### config.mk
export PLATFORM = ihp-sg13g2
export DESIGN_NAME = mem_read_arbiter
export DESIGN_NICKNAME = d
export VERILOG_FILES = /design/src/rtl/mem_arb_pkg.sv /design/src/rtl/mem_read_arbiter.sv
export SDC_FILE = /design/constraint.sdc
export NUM_CORES = 1
export LEC_CHECK = 0
export ABC_AREA = 1
export BUFFER_PORTS_ARGS = -buffer_cell sg13g2_buf_2
export CAP_MARGIN = 20
export CORE_AREA = 35 35 151 154
export CTS_CLUSTER_DIAMETER = 150
export DETAILED_ROUTE_END_ITERATION = 8
export DIE_AREA = 0 0 186 189
export PLACE_DENSITY = 0.85
export SLEW_MARGIN = 15
export SYNTH_ARGS = -nofsm -noshare
export SYNTH_HDL_FRONTEND = slang
export SYNTH_SLANG_ARGS = --single-unit
### constraint.sdc
create_clock -name clk -period 2.65 [get_ports clk]
set_input_delay 0.265 -clock clk [delete_from_list [all_inputs] [get_ports clk]]
set_output_delay 0.265 -clock clk [all_outputs]
set_load 0.02 [all_outputs]
### src/rtl/mem_arb_pkg.sv
// Shared types and widths for the two-master memory read arbiter.
// Latency: n/a (declarations only).
// Backpressure: n/a (declarations only).
package mem_arb_pkg;

    localparam int ADDR_W  = 32;
    localparam int LEN_W   = 8;
    localparam int DATA_W  = 64;
    localparam int BURST_W = 2;

    typedef enum logic [1:0] {
        IDLE = 2'd0,
        ADDR = 2'd1,
        DATA = 2'd2
    } arb_state_t;

    // One captured read-address request.
    typedef struct packed {
        logic [ADDR_W-1:0]  addr;
        logic [LEN_W-1:0]   len;
        logic [BURST_W-1:0] burst;
    } ar_req_t;

endpackage

### src/rtl/mem_read_arbiter.sv
// Two-master AXI4 read arbiter (video = master 0, CPU = master 1) onto one memory read port.
// Latency: request in IDLE -> m_ar_valid next cycle; R beats pass through with 0 cycles.
// Backpressure: one burst outstanding; AR held until m_ar_ready; m_r_ready follows the owner's r_ready.
//
// Ports:
//   clk, reset            sole clock; synchronous active-high reset
//   s0_ar_* / s0_r_*      video master address request and read data
//   s1_ar_* / s1_r_*      CPU master address request and read data
//   m_ar_* / m_r_*        memory-side address request and read data
module mem_read_arbiter
    import mem_arb_pkg::*;
#(
    parameter int MAX_VIDEO_STREAK = 4
) (
    input  logic              clk,
    input  logic              reset,

    input  logic              s0_ar_valid,
    output logic              s0_ar_ready,
    input  logic [ADDR_W-1:0] s0_ar_payload_addr,
    input  logic [LEN_W-1:0]  s0_ar_payload_len,
    input  logic [1:0]        s0_ar_payload_burst,
    output logic              s0_r_valid,
    input  logic              s0_r_ready,
    output logic [DATA_W-1:0] s0_r_payload_data,
    output logic              s0_r_payload_last,

    input  logic              s1_ar_valid,
    output logic              s1_ar_ready,
    input  logic [ADDR_W-1:0] s1_ar_payload_addr,
    input  logic [LEN_W-1:0]  s1_ar_payload_len,
    input  logic [1:0]        s1_ar_payload_burst,
    output logic              s1_r_valid,
    input  logic              s1_r_ready,
    output logic [DATA_W-1:0] s1_r_payload_data,
    output logic              s1_r_payload_last,

    output logic              m_ar_valid,
    input  logic              m_ar_ready,
    output logic [ADDR_W-1:0] m_ar_payload_addr,
    output logic [LEN_W-1:0]  m_ar_payload_len,
    output logic [1:0]        m_ar_payload_burst,
    input  logic              m_r_valid,
    output logic              m_r_ready,
    input  logic [DATA_W-1:0] m_r_payload_data,
    input  logic              m_r_payload_last
);

    localparam int                  STREAK_W   = $clog2(MAX_VIDEO_STREAK + 1);
    localparam logic [STREAK_W-1:0] STREAK_MAX = STREAK_W'(MAX_VIDEO_STREAK);

    arb_state_t          state, state_nxt;
    logic                owner, owner_nxt;     // 0 = video, 1 = CPU
    logic [STREAK_W-1:0] streak, streak_nxt;   // video wins while the CPU was waiting
    ar_req_t             ar_q, ar_nxt;
    logic                grant_cpu;
    logic                owner_r_ready;

    assign owner_r_ready = owner ? s1_r_ready : s0_r_ready;

    // Read data and last fan out to both masters; only r_valid is steered.
    assign s0_r_payload_data = m_r_payload_data;
    assign s0_r_payload_last = m_r_payload_last;
    assign s1_r_payload_data = m_r_payload_data;
    assign s1_r_payload_last = m_r_payload_last;

    assign m_ar_payload_addr  = ar_q.addr;
    assign m_ar_payload_len   = ar_q.len;
    assign m_ar_payload_burst = ar_q.burst;

    always_ff @(posedge clk) begin
        if (reset) begin
            state  <= IDLE;
            owner  <= 1'b0;
            streak <= '0;
            ar_q   <= '0;
        end else begin
            state  <= state_nxt;
            owner  <= owner_nxt;
            streak <= streak_nxt;
            ar_q   <= ar_nxt;
        end
    end

    always_comb begin
        state_nxt   = state;
        owner_nxt   = owner;
        streak_nxt  = streak;
        ar_nxt      = ar_q;
        grant_cpu   = 1'b0;
        s0_ar_ready = 1'b0;
        s1_ar_ready = 1'b0;
        m_ar_valid  = 1'b0;
        m_r_ready   = 1'b1;   // outside DATA any stray beat is sunk
        s0_r_valid  = 1'b0;
        s1_r_valid  = 1'b0;

        // While reset is held nothing handshakes, so no requester can lose a grant.
        if (!reset) begin
            case (state)
                IDLE: begin
                    if (s0_ar_valid || s1_ar_valid) begin
                        // Video wins ties until it has beaten a waiting CPU MAX times in a row.
                        grant_cpu = s1_ar_valid && (!s0_ar_valid || streak == STREAK_MAX);
                        state_nxt = ADDR;
                        if (grant_cpu) begin
                            s1_ar_ready = 1'b1;
                            owner_nxt   = 1'b1;
                            streak_nxt  = '0;
                            ar_nxt      = '{addr: s1_ar_payload_addr, len: s1_ar_payload_len,
                                            burst: s1_ar_payload_burst};
                        end else begin
                            s0_ar_ready = 1'b1;
                            owner_nxt   = 1'b0;
                            ar_nxt      = '{addr: s0_ar_payload_addr, len: s0_ar_payload_len,
                                            burst: s0_ar_payload_burst};
                            if (s1_ar_valid && streak != STREAK_MAX) begin
                                streak_nxt = streak + STREAK_W'(1);
                            end
                        end
                    end
                end
                ADDR: begin
                    m_ar_valid = 1'b1;
                    if (m_ar_ready) begin
                        state_nxt = DATA;
                    end
                end
                DATA: begin
                    m_r_ready  = owner_r_ready;
                    s0_r_valid = m_r_valid && !owner;
                    s1_r_valid = m_r_valid && owner;
                    // Only last ends the burst; len is never counted here.
                    if (m_r_valid && owner_r_ready && m_r_payload_last) begin
                        state_nxt = IDLE;
                    end
                end
                default: state_nxt = IDLE;
            endcase
        end
    end

endmodule

### ihp-sg13g2_excerpts/config.mk
# Some lines of ihp-sg13g2/config.mk
# The design's config.mk overrides what is set with ?=.
export DONT_USE_CELLS += \
sg13g2_lgcp_1 \
sg13g2_sighold \
sg13g2_slgcp_1 \
sg13g2_dfrbp_2
export MIN_ROUTING_LAYER    ?= Metal2
export MAX_ROUTING_LAYER    ?= Metal5
### ihp-sg13g2_excerpts/tech.lef
# Some lines of ihp-sg13g2/lef/sg13g2_tech.lef
LAYER Metal2
  TYPE ROUTING ;
  DIRECTION VERTICAL ;
  PITCH 0.48 ;
  WIDTH 0.20 ;
END Metal2
LAYER Metal3
  TYPE ROUTING ;
  DIRECTION HORIZONTAL ;
  PITCH 0.42 ;
  WIDTH 0.20 ;
END Metal3
LAYER Metal4
  TYPE ROUTING ;
  DIRECTION VERTICAL ;
  PITCH 0.48 ;
  WIDTH 0.20 ;
END Metal4
LAYER Metal5
  TYPE ROUTING ;
  DIRECTION HORIZONTAL ;
  PITCH 0.42 ;
  WIDTH 0.20 ;
END Metal5
# Some lines of ihp-sg13g2/lef/sg13g2_stdcell.lef
SITE CoreSite
  CLASS CORE ;
  SIZE 0.48 BY 3.78 ;
END CoreSite
### ihp-sg13g2_excerpts/setRC.tcl
# Some lines of ihp-sg13g2/setRC.tcl
# kohm/um and pF/um, for estimates until the routed wires are extracted.
set_layer_rc -layer Metal2 -resistance 2.53519E-03 -capacitance 1.69121E-04
set_layer_rc -layer Metal3 -resistance 1.54329E-03 -capacitance 1.82832E-04
set_layer_rc -layer Metal4 -resistance 6.31424E-04 -capacitance 1.66454E-04
set_layer_rc -layer Metal5 -resistance 6.84051E-04 -capacitance 8.57431E-05
set_wire_rc -signal -resistance 2.07259E-03 -capacitance 1.73072E-04
set_wire_rc -clock -resistance 2.48603E-03 -capacitance 1.44812E-04
### ihp-sg13g2_excerpts/cells.lib
/* An excerpt, not the whole library; the values are those that the flow read. Cells: for some kinds
   of gate, the type with the most instances after synthesis of run 1. Some cells of the worst setup
   path after layout of run 1 are included. Some of that path's arcs have their delay table, in
   full. Other cells, attributes and tables are omitted. */
/* ihp-sg13g2/lib/sg13g2_stdcell_typ_1p20V_25C.lib */
library (sg13g2_stdcell_typ_1p20V_25C) {
  delay_model : table_lookup;
  capacitive_load_unit (1,pf);
  leakage_power_unit : "1pW";
  time_unit : "1ns";
  voltage_unit : "1V";
  nom_temperature : 25;
  nom_voltage : 1.2;
  operating_conditions (sg13g2_stdcell_typ_1p20V_25C) {
    process : 1;
    temperature : 25;
    voltage : 1.2;
  }
  lu_table_template (TIMING_DELAY_7x7ds1) {
    variable_1 : input_net_transition;
    variable_2 : total_output_net_capacitance;
  }
  cell (sg13g2_buf_1) {
    area : 7.2576;
    cell_leakage_power : 110.317;
    pin (X) {
      direction : "output";
      function : "A";
      max_capacitance : 0.3;
    }
    pin (A) {
      direction : "input";
      capacitance : 0.00226339;
      rise_capacitance : 0.00229273;
      fall_capacitance : 0.00223405;
    }
  }
  cell (sg13g2_dfrbpq_1) {
    area : 48.9888;
    cell_leakage_power : 510.516;
    pin (Q) {
      direction : "output";
      function : "IQ";
      max_capacitance : 0.3;
    }
    pin (CLK) {
      direction : "input";
      capacitance : 0.00276968;
      rise_capacitance : 0.00296935;
      fall_capacitance : 0.00253673;
    }
    pin (D) {
      direction : "input";
      capacitance : 0.00141962;
      rise_capacitance : 0.00140953;
      fall_capacitance : 0.00142972;
    }
    pin (RESET_B) {
      direction : "input";
      capacitance : 0.00508666;
      rise_capacitance : 0.00509659;
      fall_capacitance : 0.00507838;
    }
    ff (IQ,IQN) {
      clear : "RESET_B'";
      clocked_on : "CLK";
      next_state : "D";
    }
  }
  cell (sg13g2_nand2_1) {
    area : 7.2576;
    cell_leakage_power : 81.2456;
    pin (Y) {
      direction : "output";
      function : "!(A*B)";
      max_capacitance : 0.3;
      timing () {
        related_pin : "B";
        timing_sense : negative_unate;
        timing_type : combinational;
        cell_fall (TIMING_DELAY_7x7ds1) {
          index_1 ("0.0186, 0.0966, 0.174, 0.3294, 0.6408, 1.263, 2.5074");
          index_2 ("0.001, 0.0234, 0.039, 0.0648, 0.108, 0.18, 0.3");
          values ( \
            "0.0350609, 0.128175, 0.191859, 0.297118, 0.473446, 0.766725, 1.25585", \
            "0.0596944, 0.16506, 0.229528, 0.335047, 0.5114, 0.805367, 1.2942", \
            "0.0739712, 0.196359, 0.264002, 0.370969, 0.547623, 0.84148, 1.33094", \
            "0.0923331, 0.247586, 0.323694, 0.43819, 0.618674, 0.913244, 1.40263", \
            "0.116725, 0.327295, 0.421046, 0.55329, 0.750662, 1.05624, 1.54838", \
            "0.151386, 0.445147, 0.56843, 0.735453, 0.970356, 1.31214, 1.83084", \
            "0.202186, 0.606791, 0.781096, 1.00635, 1.30755, 1.72415, 2.31785" \
          );
        }
      }
    }
    pin (A) {
      direction : "input";
      capacitance : 0.00288593;
      rise_capacitance : 0.00292764;
      fall_capacitance : 0.00284422;
    }
    pin (B) {
      direction : "input";
      capacitance : 0.00297812;
      rise_capacitance : 0.00309603;
      fall_capacitance : 0.0028602;
    }
  }
  cell (sg13g2_nor2_1) {
    area : 7.2576;
    cell_leakage_power : 82.9235;
    pin (Y) {
      direction : "output";
      function : "!(A+B)";
      max_capacitance : 0.3;
      timing () {
        related_pin : "B";
        timing_sense : negative_unate;
        timing_type : combinational;
        cell_rise (TIMING_DELAY_7x7ds1) {
          index_1 ("0.0186, 0.0966, 0.174, 0.3294, 0.6408, 1.263, 2.5074");
          index_2 ("0.001, 0.0234, 0.039, 0.0648, 0.108, 0.18, 0.3");
          values ( \
            "0.0354437, 0.167884, 0.257977, 0.406183, 0.654438, 1.06774, 1.75696", \
            "0.0583183, 0.203188, 0.293381, 0.442158, 0.690831, 1.10461, 1.79402", \
            "0.0706742, 0.236449, 0.327929, 0.476635, 0.725244, 1.14, 1.82824", \
            "0.0875366, 0.294866, 0.395804, 0.54924, 0.798443, 1.21217, 1.90141", \
            "0.110238, 0.382659, 0.507416, 0.682432, 0.944948, 1.36212, 2.05097", \
            "0.139966, 0.503209, 0.664244, 0.885028, 1.19355, 1.64636, 2.34522", \
            "0.178398, 0.659607, 0.878351, 1.16965, 1.5666, 2.11326, 2.89652" \
          );
        }
      }
    }
    pin (A) {
      direction : "input";
      capacitance : 0.00304068;
      rise_capacitance : 0.00301218;
      fall_capacitance : 0.00306918;
    }
    pin (B) {
      direction : "input";
      capacitance : 0.00291906;
      rise_capacitance : 0.00299277;
      fall_capacitance : 0.00284534;
    }
  }
  cell (sg13g2_o21ai_1) {
    area : 9.072;
    cell_leakage_power : 126.64;
    pin (Y) {
      direction : "output";
      function : "!((A1+A2)*B1)";
      max_capacitance : 0.3;
      timing () {
        related_pin : "A2";
        timing_sense : negative_unate;
        timing_type : combinational;
        cell_rise (TIMING_DELAY_7x7ds1) {
          index_1 ("0.0186, 0.0966, 0.174, 0.3294, 0.6408, 1.263, 2.5074");
          index_2 ("0.001, 0.0234, 0.039, 0.0648, 0.108, 0.18, 0.3");
          values ( \
            "0.0584838, 0.216364, 0.323736, 0.501108, 0.797254, 1.29094, 2.11355", \
            "0.0878974, 0.251992, 0.359716, 0.537206, 0.834034, 1.32767, 2.1505", \
            "0.108542, 0.286795, 0.394957, 0.572486, 0.869307, 1.3633, 2.186", \
            "0.138326, 0.351492, 0.466028, 0.646014, 0.942668, 1.43697, 2.25916", \
            "0.182284, 0.454787, 0.590403, 0.787454, 1.09313, 1.58775, 2.4096", \
            "0.246029, 0.602823, 0.773941, 1.01491, 1.36082, 1.8818, 2.7062", \
            "0.341258, 0.812032, 1.03885, 1.34698, 1.78162, 2.39048, 3.28783" \
          );
        }
      }
    }
    pin (A1) {
      direction : "input";
      capacitance : 0.00337155;
      rise_capacitance : 0.00346418;
      fall_capacitance : 0.00327892;
    }
    pin (A2) {
      direction : "input";
      capacitance : 0.0033406;
      rise_capacitance : 0.00352754;
      fall_capacitance : 0.00315366;
    }
    pin (B1) {
      direction : "input";
      capacitance : 0.00320963;
      rise_capacitance : 0.00329962;
      fall_capacitance : 0.00311964;
    }
  }
}
# Cells and area after synthesis of run 1, for the excerpt's cell types
# synth_cells_by_type
cell	count	total_area_um2
buf_1	132	958.0
nand2_1	79	573.4
o21ai_1	55	499.0
dfrbpq_1	48	2351.5
nor2_1	41	297.6
other types (17)	78	796.5
all cells	433	5475.9

# Cell delays on the worst setup path of the routed design of run 1
# With extracted wires. A load is pins plus wire; the timer also models wire resistance, so a delay can differ from the table's value at that load.
# layout_launch
path_type	register to register
launch_clock_arrival_ns	0.2237
# layout_path_arcs
cell	arc	edges	input_wire_delay_ns	input_slew_ns	load_cap_pF	cell_delay_ns	out_arrival_ns
dfrbpq_1	CLK to Q	rise to fall	0.0000	0.0436	0.0222	0.2181	0.4418
nor2_1	B to Y	fall to rise	0.0002	0.0756	0.0101	0.1097	0.5517
o21ai_1	B1 to Y	rise to fall	0.0001	0.1054	0.0292	0.1927	0.7446
nor2_1	B to Y	fall to rise	0.0008	0.1821	0.0262	0.2555	1.0009
buf_1	A to X	rise to rise	0.0003	0.2386	0.0385	0.2255	1.2267
buf_1	A to X	rise to rise	0.0002	0.1628	0.0365	0.2039	1.4309
nand2_1	B to Y	rise to fall	0.0007	0.1547	0.0040	0.0864	1.5179
o21ai_1	A2 to Y	fall to rise	0.0000	0.0499	0.0046	0.0961	1.6141
# layout_path_end
arrival_ns	1.6142
t_required_ns	2.7442
setup_slack_ns	1.1300

==> reports/results.ini, run 1 <==
[yosys]
ys_top_cells_by_count = buf_1, nand2_1, o21ai_1
yosysWarnings = 1
yosys-top-cells-area = dfrbpq_1, buf_1, nand2_1, o21ai_1, nor2_1
yosysTopAreaCell = dfrbpq_1
synth_area_per_cell_um2 = 12.6
syn_area_um2 = 5480
netlist_instances = 433
yosysUniqueCellTypes = 22
ys.flop_type = dfrbpq_1
seq_area_frac_synth_pct = 42.9
synth-seq-cells = 48
synth.most_common_cell = buf_1
yosysTopAreaCellShare_pct = 42.9

[cts]
h-tree-depth = 3
cts_root_buf = buf_4
cts_setup_buffers = 0
clockBufferDepth = 2
cts_sinks = 48
insertion_delay_ns = 0.23
cts_tree = done
cts_inserted_buffers = 9
ctsResizeCount = 0
clkTransAtPathRegs_ns = 0.05
cts_hold_buf = 0

[final_layout]
post-route-util_pct = 47.6
antenna_cells = 0
final_nets = 669
area_delta_synth_final_pct = 13.9
drive_gt1_share_pct = 30.6

[sta]
finalSetupViolCount = 0
fmax_ghz = 0.658
slew_viol_final = 0
hold_violations = 0
postLayoutSetupSlackWorst_ns = 1.13
skew_ns = 0.00506
tns_ns = 0
tightest_slew_ns = 0.315
drv_fanout = 0
maxSlewHeadroom_pct = 87.4
min_period_over_period_pct = 57.4
min_period_ns = 1.52
rsz0062_at_grt = false

[global_routing]
gr-usage-all-layers_pct = 5.88
antenna_found_initial = 0
grt_max_degree = 9
gr-total-overflow = 0
grt_pass1_wl_mm = 22.2
grt_pass1_vias = 2820

[worst_setup_path]
worst-path-max-fanout = 8
worstPathRequired_ns = 2.74
r2r-end = m_ar_payload_addr[9]
criticalPathCategory = reg2reg
start_kind = register
endpoint_kind = register
reg2reg_setup_slack_ns = 1.13
timing.rr.start = state[1]
cp.arrival_ns = 1.61
worstRegToRegCells = 7

[route]
wl_metal3_mm = 7.81
wl_mm = 16.0
drtPass1Iterations = 4
num_vias = 2716
wirelength_metal2_mm = 7.62
wl_per_cell_um = 31.4
drc = 0
postRouteAntennaNets = 0
dr_wl_metal4_um = 584
via_per_inst = 5.33
drt_iter0_drc = 93

[placement]
dp_hpwl_mm = 14.1
pre_cts_ws_ns = 0.983
port_buffers = 142
gp_congestion = 0.601

[power_and_ir_drop]
vdd_ir_drop_max_mv = 6.64
leakage_uw = 0.459
p_per_area_nw_per_um2 = 267

[floorplanning]
die_h_um = 189
die_x_um = 186
initial_utilization_pct = 41.7
die_area_um2 = 35200
core_area_um2 = 13100
taps = 0
rows = 30
ios = 335

[min_path]
whs_endpoint = m_ar_payload_addr[26]
holdCritStartpoint = s1_ar_payload_addr[26]
worstHoldPathCells = 3
min_path_type = in2reg

[outcome]
outcome = finished, final reports clean

[flow_run]
maxCapViolCount = 0

-- cell usage in the layout, fill, tap and decap left out, drive strengths merged --
| master | count |
|---|---|
| a21o | 1 |
| a21oi | 5 |
| and3 | 1 |
| buf | 177 |
| dfrbpq | 48 |
| inv | 9 |
| nand2 | 79 |
| nand2b | 19 |
| nand3 | 14 |
| nand3b | 1 |
| nand4 | 5 |
| nor2 | 44 |
| nor2b | 2 |
| nor3 | 2 |
| o21ai | 55 |
| tiehi | 48 |
-- worst max-delay path, stage by stage (launching register included) --
cell      delay [ns]
dfrbpq_1        0.22
nor2_1          0.11
o21ai_1         0.19
nor2_1          0.26
buf_1           0.23
buf_1           0.20
nand2_1         0.09
o21ai_1         0.10
-- worst max-delay path by stage --
stage | from | end | slack (ns)
3_5_place_dp | s0_ar_valid | m_ar_payload_addr[7] | 0.98
3_3_place_gp | s0_ar_valid | m_ar_payload_addr[4] | 1.13
2_1_floorplan | reset | s1_r_valid | 1.59
5_1_grt | state[1] | m_ar_payload_addr[11] | 0.89
6_report | state[1] | m_ar_payload_addr[9] | 1.13
4_1_cts | state[1] | m_ar_payload_addr[11] | 1.07
-- cell families after synthesis --
kind of cell / after synthesis / share of synthesized area (%)
AOI/OAI and AO/OA: 61 / 10.3
other: 1 / 0.133
and+or+nand+nor: 167 / 24.1
DFF: 48 / 42.9
buffers and inverters: 156 / 22.6
-- report_power, final --
group          total [uW]  internal [uW]  switching [uW]
combinational         290            117             174
clock                 278            125             152
sequential           1100           1070            27.0
total                1670           1310             353
-- flip-flops by register name (all words and copies together), names as in the netlist --
signal,flops
m_ar_payload_len,8
m_ar_payload_addr,32
owner,1
m_ar_payload_burst,2
state,2
streak,3
-- per-layer routing --
metal	share of wire (%)	vias to the layer above	track usage (%)
Metal1	-	1389	-
Metal2	48	1213	12.9
Metal3	49	112	10.2
Metal4	3.6	2	0.638
Metal5	0.13	-	0
-- through the flow --
step / cells / hold WS (ns) / cell area [um2] / power (uW)
after floorplan: 480 / 0.279 / 5820 / 1370
after global placement: 501 / 0.279 / 6110 / 1390
after detailed placement: 501 / 0.282 / 6110 / 1400
after CTS: 510 / 0.203 / 6240 / 1680
after global routing: 510 / 0.189 / 6240 / 1740
final: 510 / 0.220 / 6240 / 1670
-- cell type report --
| type | instances | area [um2] |
|---|---|---|
| Clock buffer | 9 | 131 |
| Tie cell | 48 | 348 |
| Inverter | 9 | 50.8 |
| Timing Repair Buffer | 168 | 1480 |
| Multi-Input combinational cell | 228 | 1880 |
| Fill cell | 794 | 6880 |
| Sequential cell | 48 | 2350 |
(Power assumes the default switching activity.)
==> run 2, diff against run 1 <==
- CORE_AREA: 35 35 151 154 -> 35 35 162 165
- DIE_AREA: 0 0 186 189 -> 0 0 197 200
- PLACE_DENSITY: 0.85 -> 0.76
- clock period: 2.65 -> 1.35 ns (I/O delays scaled with it)
==> reports/results.ini, run 2 (synthesis gave the netlist of run 1 again) <==
[outcome]
outcome = finished, final reports clean

[sta]
maxSlewHeadroom_pct = 91.9
fmax_ghz = 0.783
skew_ns = 0.00704
min_period_ns = 1.28
hold_violations = 0
slew_viol_final = 0
drv_fanout = 0
hold_ws_ns = 0.0676
min_period_over_period_pct = 94.6
finalSetupViolCount = 0
tightest_slew_ns = 0.202

[power_and_ir_drop]
clockPowerShare_pct = 16.8
seqPwrFrac_pct = 65.1
leakage_uw = 0.616
p_per_area_nw_per_um2 = 520
vdd_ir_drop_max_mv = 12.2
swShare_pct = 21.6
power_frac_comb_pct = 18.2
p_switching_uw = 716
p_int_uw = 2600

[floorplanning]
taps = 0
die_area_um2 = 39400
core_area_um2 = 15800
initial_utilization_pct = 34.6
die_x_um = 197
die_h_um = 200
rows = 33
ios = 335

[placement]
port_buffers = 142
gp_congestion = 0.594
dp_hpwl_mm = 14.6
place_inst = 505

[route]
wirelength_metal2_mm = 7.61
wl_mm = 16.7
postRouteAntennaNets = 0
wl_per_cell_um = 32.2
num_vias = 2748
drtPass1Iterations = 6
wl_metal3_mm = 8.49
drc = 0
via_per_inst = 5.28
drt_iter0_drc = 176
dr_wl_metal4_um = 635

[min_path]
whs_endpoint = m_ar_payload_addr[26]
min_path_type = in2reg
holdCritStartpoint = s1_ar_payload_addr[26]
worstHoldPathCells = 3

[worst_setup_path]
cp.arrival_ns = 1.14
reg2reg_setup_slack_ns = 0.10
worst-path-max-fanout = 8
r2r-end = m_ar_payload_addr[4]
cpMostUsedCell = nor2_2
crit_path_max_incr_delay_ns = 0.21
timing.rr.start = state[1]
crit_chain = nor2_2 -> inv_1 -> nor2_2 -> nand2_2 -> nor2_2 -> buf_4 -> buf_2
criticalPathCategory = reg2out
endpoint_kind = primary output
crit_slowest_cell = dfrbpq_2
worstPathRequired_ns = 1.22
start_kind = register
worstRegToRegCells = 8

[final_layout]
area_delta_synth_final_pct = 16.3
layout.cells.most_common_list = buf_2, nand2_1, o21ai_1
finalNonFillerCells = 520
layout_commonest_cell = buf_2
largest_reg_flops = 32
antenna_cells = 0
post-route-util_pct = 40.3
n_fill_cell = 1031
final_nets = 679
drive_gt1_share_pct = 32.3

[cts]
clockBufferDepth = 2
cts_sinks = 48
clkTransAtPathRegs_ns = 0.05
h-tree-depth = 3
cts_root_buf = buf_4
cts_inserted_buffers = 9
cts_tree = done
insertion_delay_ns = 0.23

[flow_run]
maxCapViolCount = 0

[global_routing]
grt_pass1_wl_mm = 23.0
gr-total-overflow = 0
grt_pass1_vias = 2878
grt_max_degree = 9
antenna_found_initial = 0
gr-usage-all-layers_pct = 5.45

-- run 2: through the flow --
step           TNS (ns)  setup WS, ns  instance area, um2  total power [uW]
2_1_floorplan         0         0.381                5820              2680
3_3_place_gp          0         0.159                6170              2750
3_5_place_dp          0         0.157                6170              2770
4_1_cts         -0.0181       -0.0181                6310              3320
5_1_grt         -0.0711       -0.0231                6370              3450
6_report              0        0.0726                6370              3310
-- run 2: critical path, delay by kind of cell, from the launching register on --
| kind | cells | cell delay (ns) |
|---|---|---|
| buffers and inverters | 3 | 0.31 |
| DFF | 1 | 0.21 |
| and+or+nand+nor | 4 | 0.38 |
-- run 2: metal layers --
layer	global-route usage [%]	part of all wire [%]
Metal2	11.4	45
Metal3	9.88	51
Metal4	0.699	3.8
Metal5	0	0
-- run 2: how the worst max path moves through the flow --
stage	slack (ns)	to	start	depth (start not counted)
after floorplan	0.38	m_ar_payload_addr[24]	state[1]	7
after global placement	0.16	m_ar_payload_addr[21]	state[1]	7
after detailed placement	0.16	m_ar_payload_addr[21]	state[1]	7
after CTS	-0.02	s1_ar_ready	state[1]	7
after global routing	-0.02	m_ar_payload_addr[4]	state[1]	8
final	0.07	s1_ar_ready	state[1]	7
-- run 2: power by group through the flow --
stage	Sequential [uW]	Clock, uW	Combinational, uW
after floorplan	2250	0	438
after global placement	2170	0	577
after detailed placement	2180	0	589
after CTS	2150	572	594
after global routing	2160	623	662
final	2160	555	602
-- run 2: area by class of cell --
type | count | area (um2) | area share (%)
multi-input cells | 228 | 1900 | 29.8
clock buffers | 9 | 131 | 2.05
tie cells | 48 | 348 | 5.47
repair buffers | 178 | 1590 | 24.9
flip-flops and latches | 48 | 2350 | 37.0
inverters | 9 | 50.8 | 0.798
-- run 2: repair_timing --
item | 4_1_cts | 5_1_grt
setup buffers | 1 | 5
hold buffers | 0 | 0
gates resized for setup | 1 | 8
endpoints found under the setup margin | 2 | 31
pin swaps | 0 | 1
==> run 3, diff against run 2 <==
- CTS_BUF_LIST: default -> sg13g2_buf_16
==> reports/results.ini, run 3 (synthesis gave the netlist of run 1 again) <==
[final_layout]
layout_commonest_cell = buf_2
drive_gt1_share_pct = 31.8
largest_reg_flops = 32
final_nets = 674
antenna_cells = 0
finalNonFillerCells = 515
area_delta_synth_final_pct = 20.4
layout.cells.most_common_list = buf_2, nand2_1, o21ai_1

[floorplanning]
die_x_um = 197
die_h_um = 200
core_area_um2 = 15800
rows = 33
taps = 0
ios = 335
initial_utilization_pct = 34.6
die_area_um2 = 39400

[placement]
port_buffers = 142
gp_congestion = 0.594
dp_hpwl_mm = 14.6
place_inst = 505

[sta]
hold_violations = 0
min_period_ns = 1.29
rsz0062_at_grt = true
drv_fanout = 0
hold_ws_ns = 0.147
min_period_over_period_pct = 95.3
slew_viol_final = 0
skew_ns = 0.00198
maxSlewHeadroom_pct = 90.4
finalSetupViolCount = 0
fmax_ghz = 0.778
tightest_slew_ns = 0.240

[min_path]
holdCritStartpoint = s1_ar_payload_addr[26]
whs_endpoint = m_ar_payload_addr[26]
worstHoldPathCells = 3
min_path_type = in2reg

[outcome]
outcome = finished, final reports clean

[worst_setup_path]
timing.rr.start = streak[0]
worstPathRequired_ns = 1.22
endpoint_kind = primary output
criticalPathCategory = reg2out
critPathTopFamily = simple AND/OR/NAND/NOR gates
crit_slowest_cell = dfrbpq_1
start_kind = register
crit_path_max_incr_delay_ns = 0.21
crit_chain = nor2_1 -> inv_1 -> nor2_2 -> nand2_2 -> nor2_2 -> buf_2 -> buf_2
reg2reg_setup_slack_ns = 0.11
crit_buf_inv = 3
cp.arrival_ns = 1.15
worst-path-max-fanout = 8
worstRegToRegCells = 9
r2r-end = m_ar_payload_addr[6]

[global_routing]
grt_pass1_vias = 2855
antenna_found_initial = 0
gr-total-overflow = 0
gr-usage-all-layers_pct = 5.44
grt_max_degree = 9
grt_pass1_wl_mm = 23.0

[route]
wirelength_metal2_mm = 7.63
postRouteAntennaNets = 0
num_vias = 2741
dr_wl_metal4_um = 613
wl_per_cell_um = 32.3
highest_layer = Metal5
wl_mm = 16.6
wl_metal3_mm = 8.38
drt_iter0_drc = 180
drtPass1Iterations = 4
drc = 0
via_per_inst = 5.32

[cts]
clkTransAtPathRegs_ns = 0.02
cts_sinks = 48
insertion_delay_ns = 0.16
cts_root_buf = buf_16
cts_tree = done
h-tree-depth = 3
cts_inserted_buffers = 9
clockBufferDepth = 2
cts_hold_buf = 0

[power_and_ir_drop]
vdd_ir_drop_max_mv = 16.2
p_per_area_nw_per_um2 = 629
leakage_uw = 0.609

[flow_run]
maxCapViolCount = 0

==> run 3: changes by cell type in the layout (fill, tap and decap cells not counted) <==
cell      previous run  this run
buf_4               11         1
buf_16               0         9
buf_1               30        25
nor2_1              39        41
nor2_2               5         3
buf_2              145       146
dfrbpq_1            47        48
dfrbpq_2             1         0
nand2_1             76        77
nand2_2              3         2
==> run 3: per-stage QoR <==
step                worst slack [ns]  TNS, ns  power (uW)  util, %  cell area (um2)
floorplan                      0.381        0        2680        -             5820
CTS                           0.0289        0        4170     41.6             6570
detailed placement             0.157        0        2770     39.0             6170
finish                        0.0639        0        4150     41.7             6590
global placement               0.159        0        2750     39.0             6170
global route                 -0.0205  -0.0293        4290     41.7             6590
==> run 3: power by group <==
group	total, uW	switching (uW)	internal [uW]
clock	1390	425	968
combinational	590	350	240
sequential	2170	50.4	2120
total	4150	825	3320
==> run 3: cell type report <==
type,instances,area (um2)
fillers,1018,9220
flip-flops and latches,48,2350
multi-input cells,228,1890
repair buffers,173,1540
clock buffers,9,408
tie cells,48,348
inverters,9,50.8
==> run 3: how the worst max path moves through the flow <==
| stage | start | endpoint | slack, ns | depth (start not counted) |
|---|---|---|---|---|
| floorplan | state[1] | m_ar_payload_addr[24] | 0.38 | 7 |
| global placement | state[1] | m_ar_payload_addr[21] | 0.16 | 7 |
| detailed placement | state[1] | m_ar_payload_addr[21] | 0.16 | 7 |
| CTS | state[1] | s1_ar_ready | 0.03 | 7 |
| global route | state[1] | s1_ar_ready | -0.02 | 7 |
| finish | state[1] | s1_ar_ready | 0.06 | 7 |
==> run 3: repair_timing <==
action / in CTS / in global routing
resized for setup: 0 / 4
setup buffers: 0 / 2
setup endpoints to repair: 0 / 2
==> run 3: tightest hold or removal path, stage by stage <==
cell and delay [ns]:
buf_2 0.06, nand2_1 0.04, nand2_1 0.04
==> run 3: layer usage <==
metal	global-route usage, %	vias to the layer above
Metal5	0	-
Metal1	-	1401
Metal3	9.82	108
Metal2	11.5	1227
Metal4	0.699	5
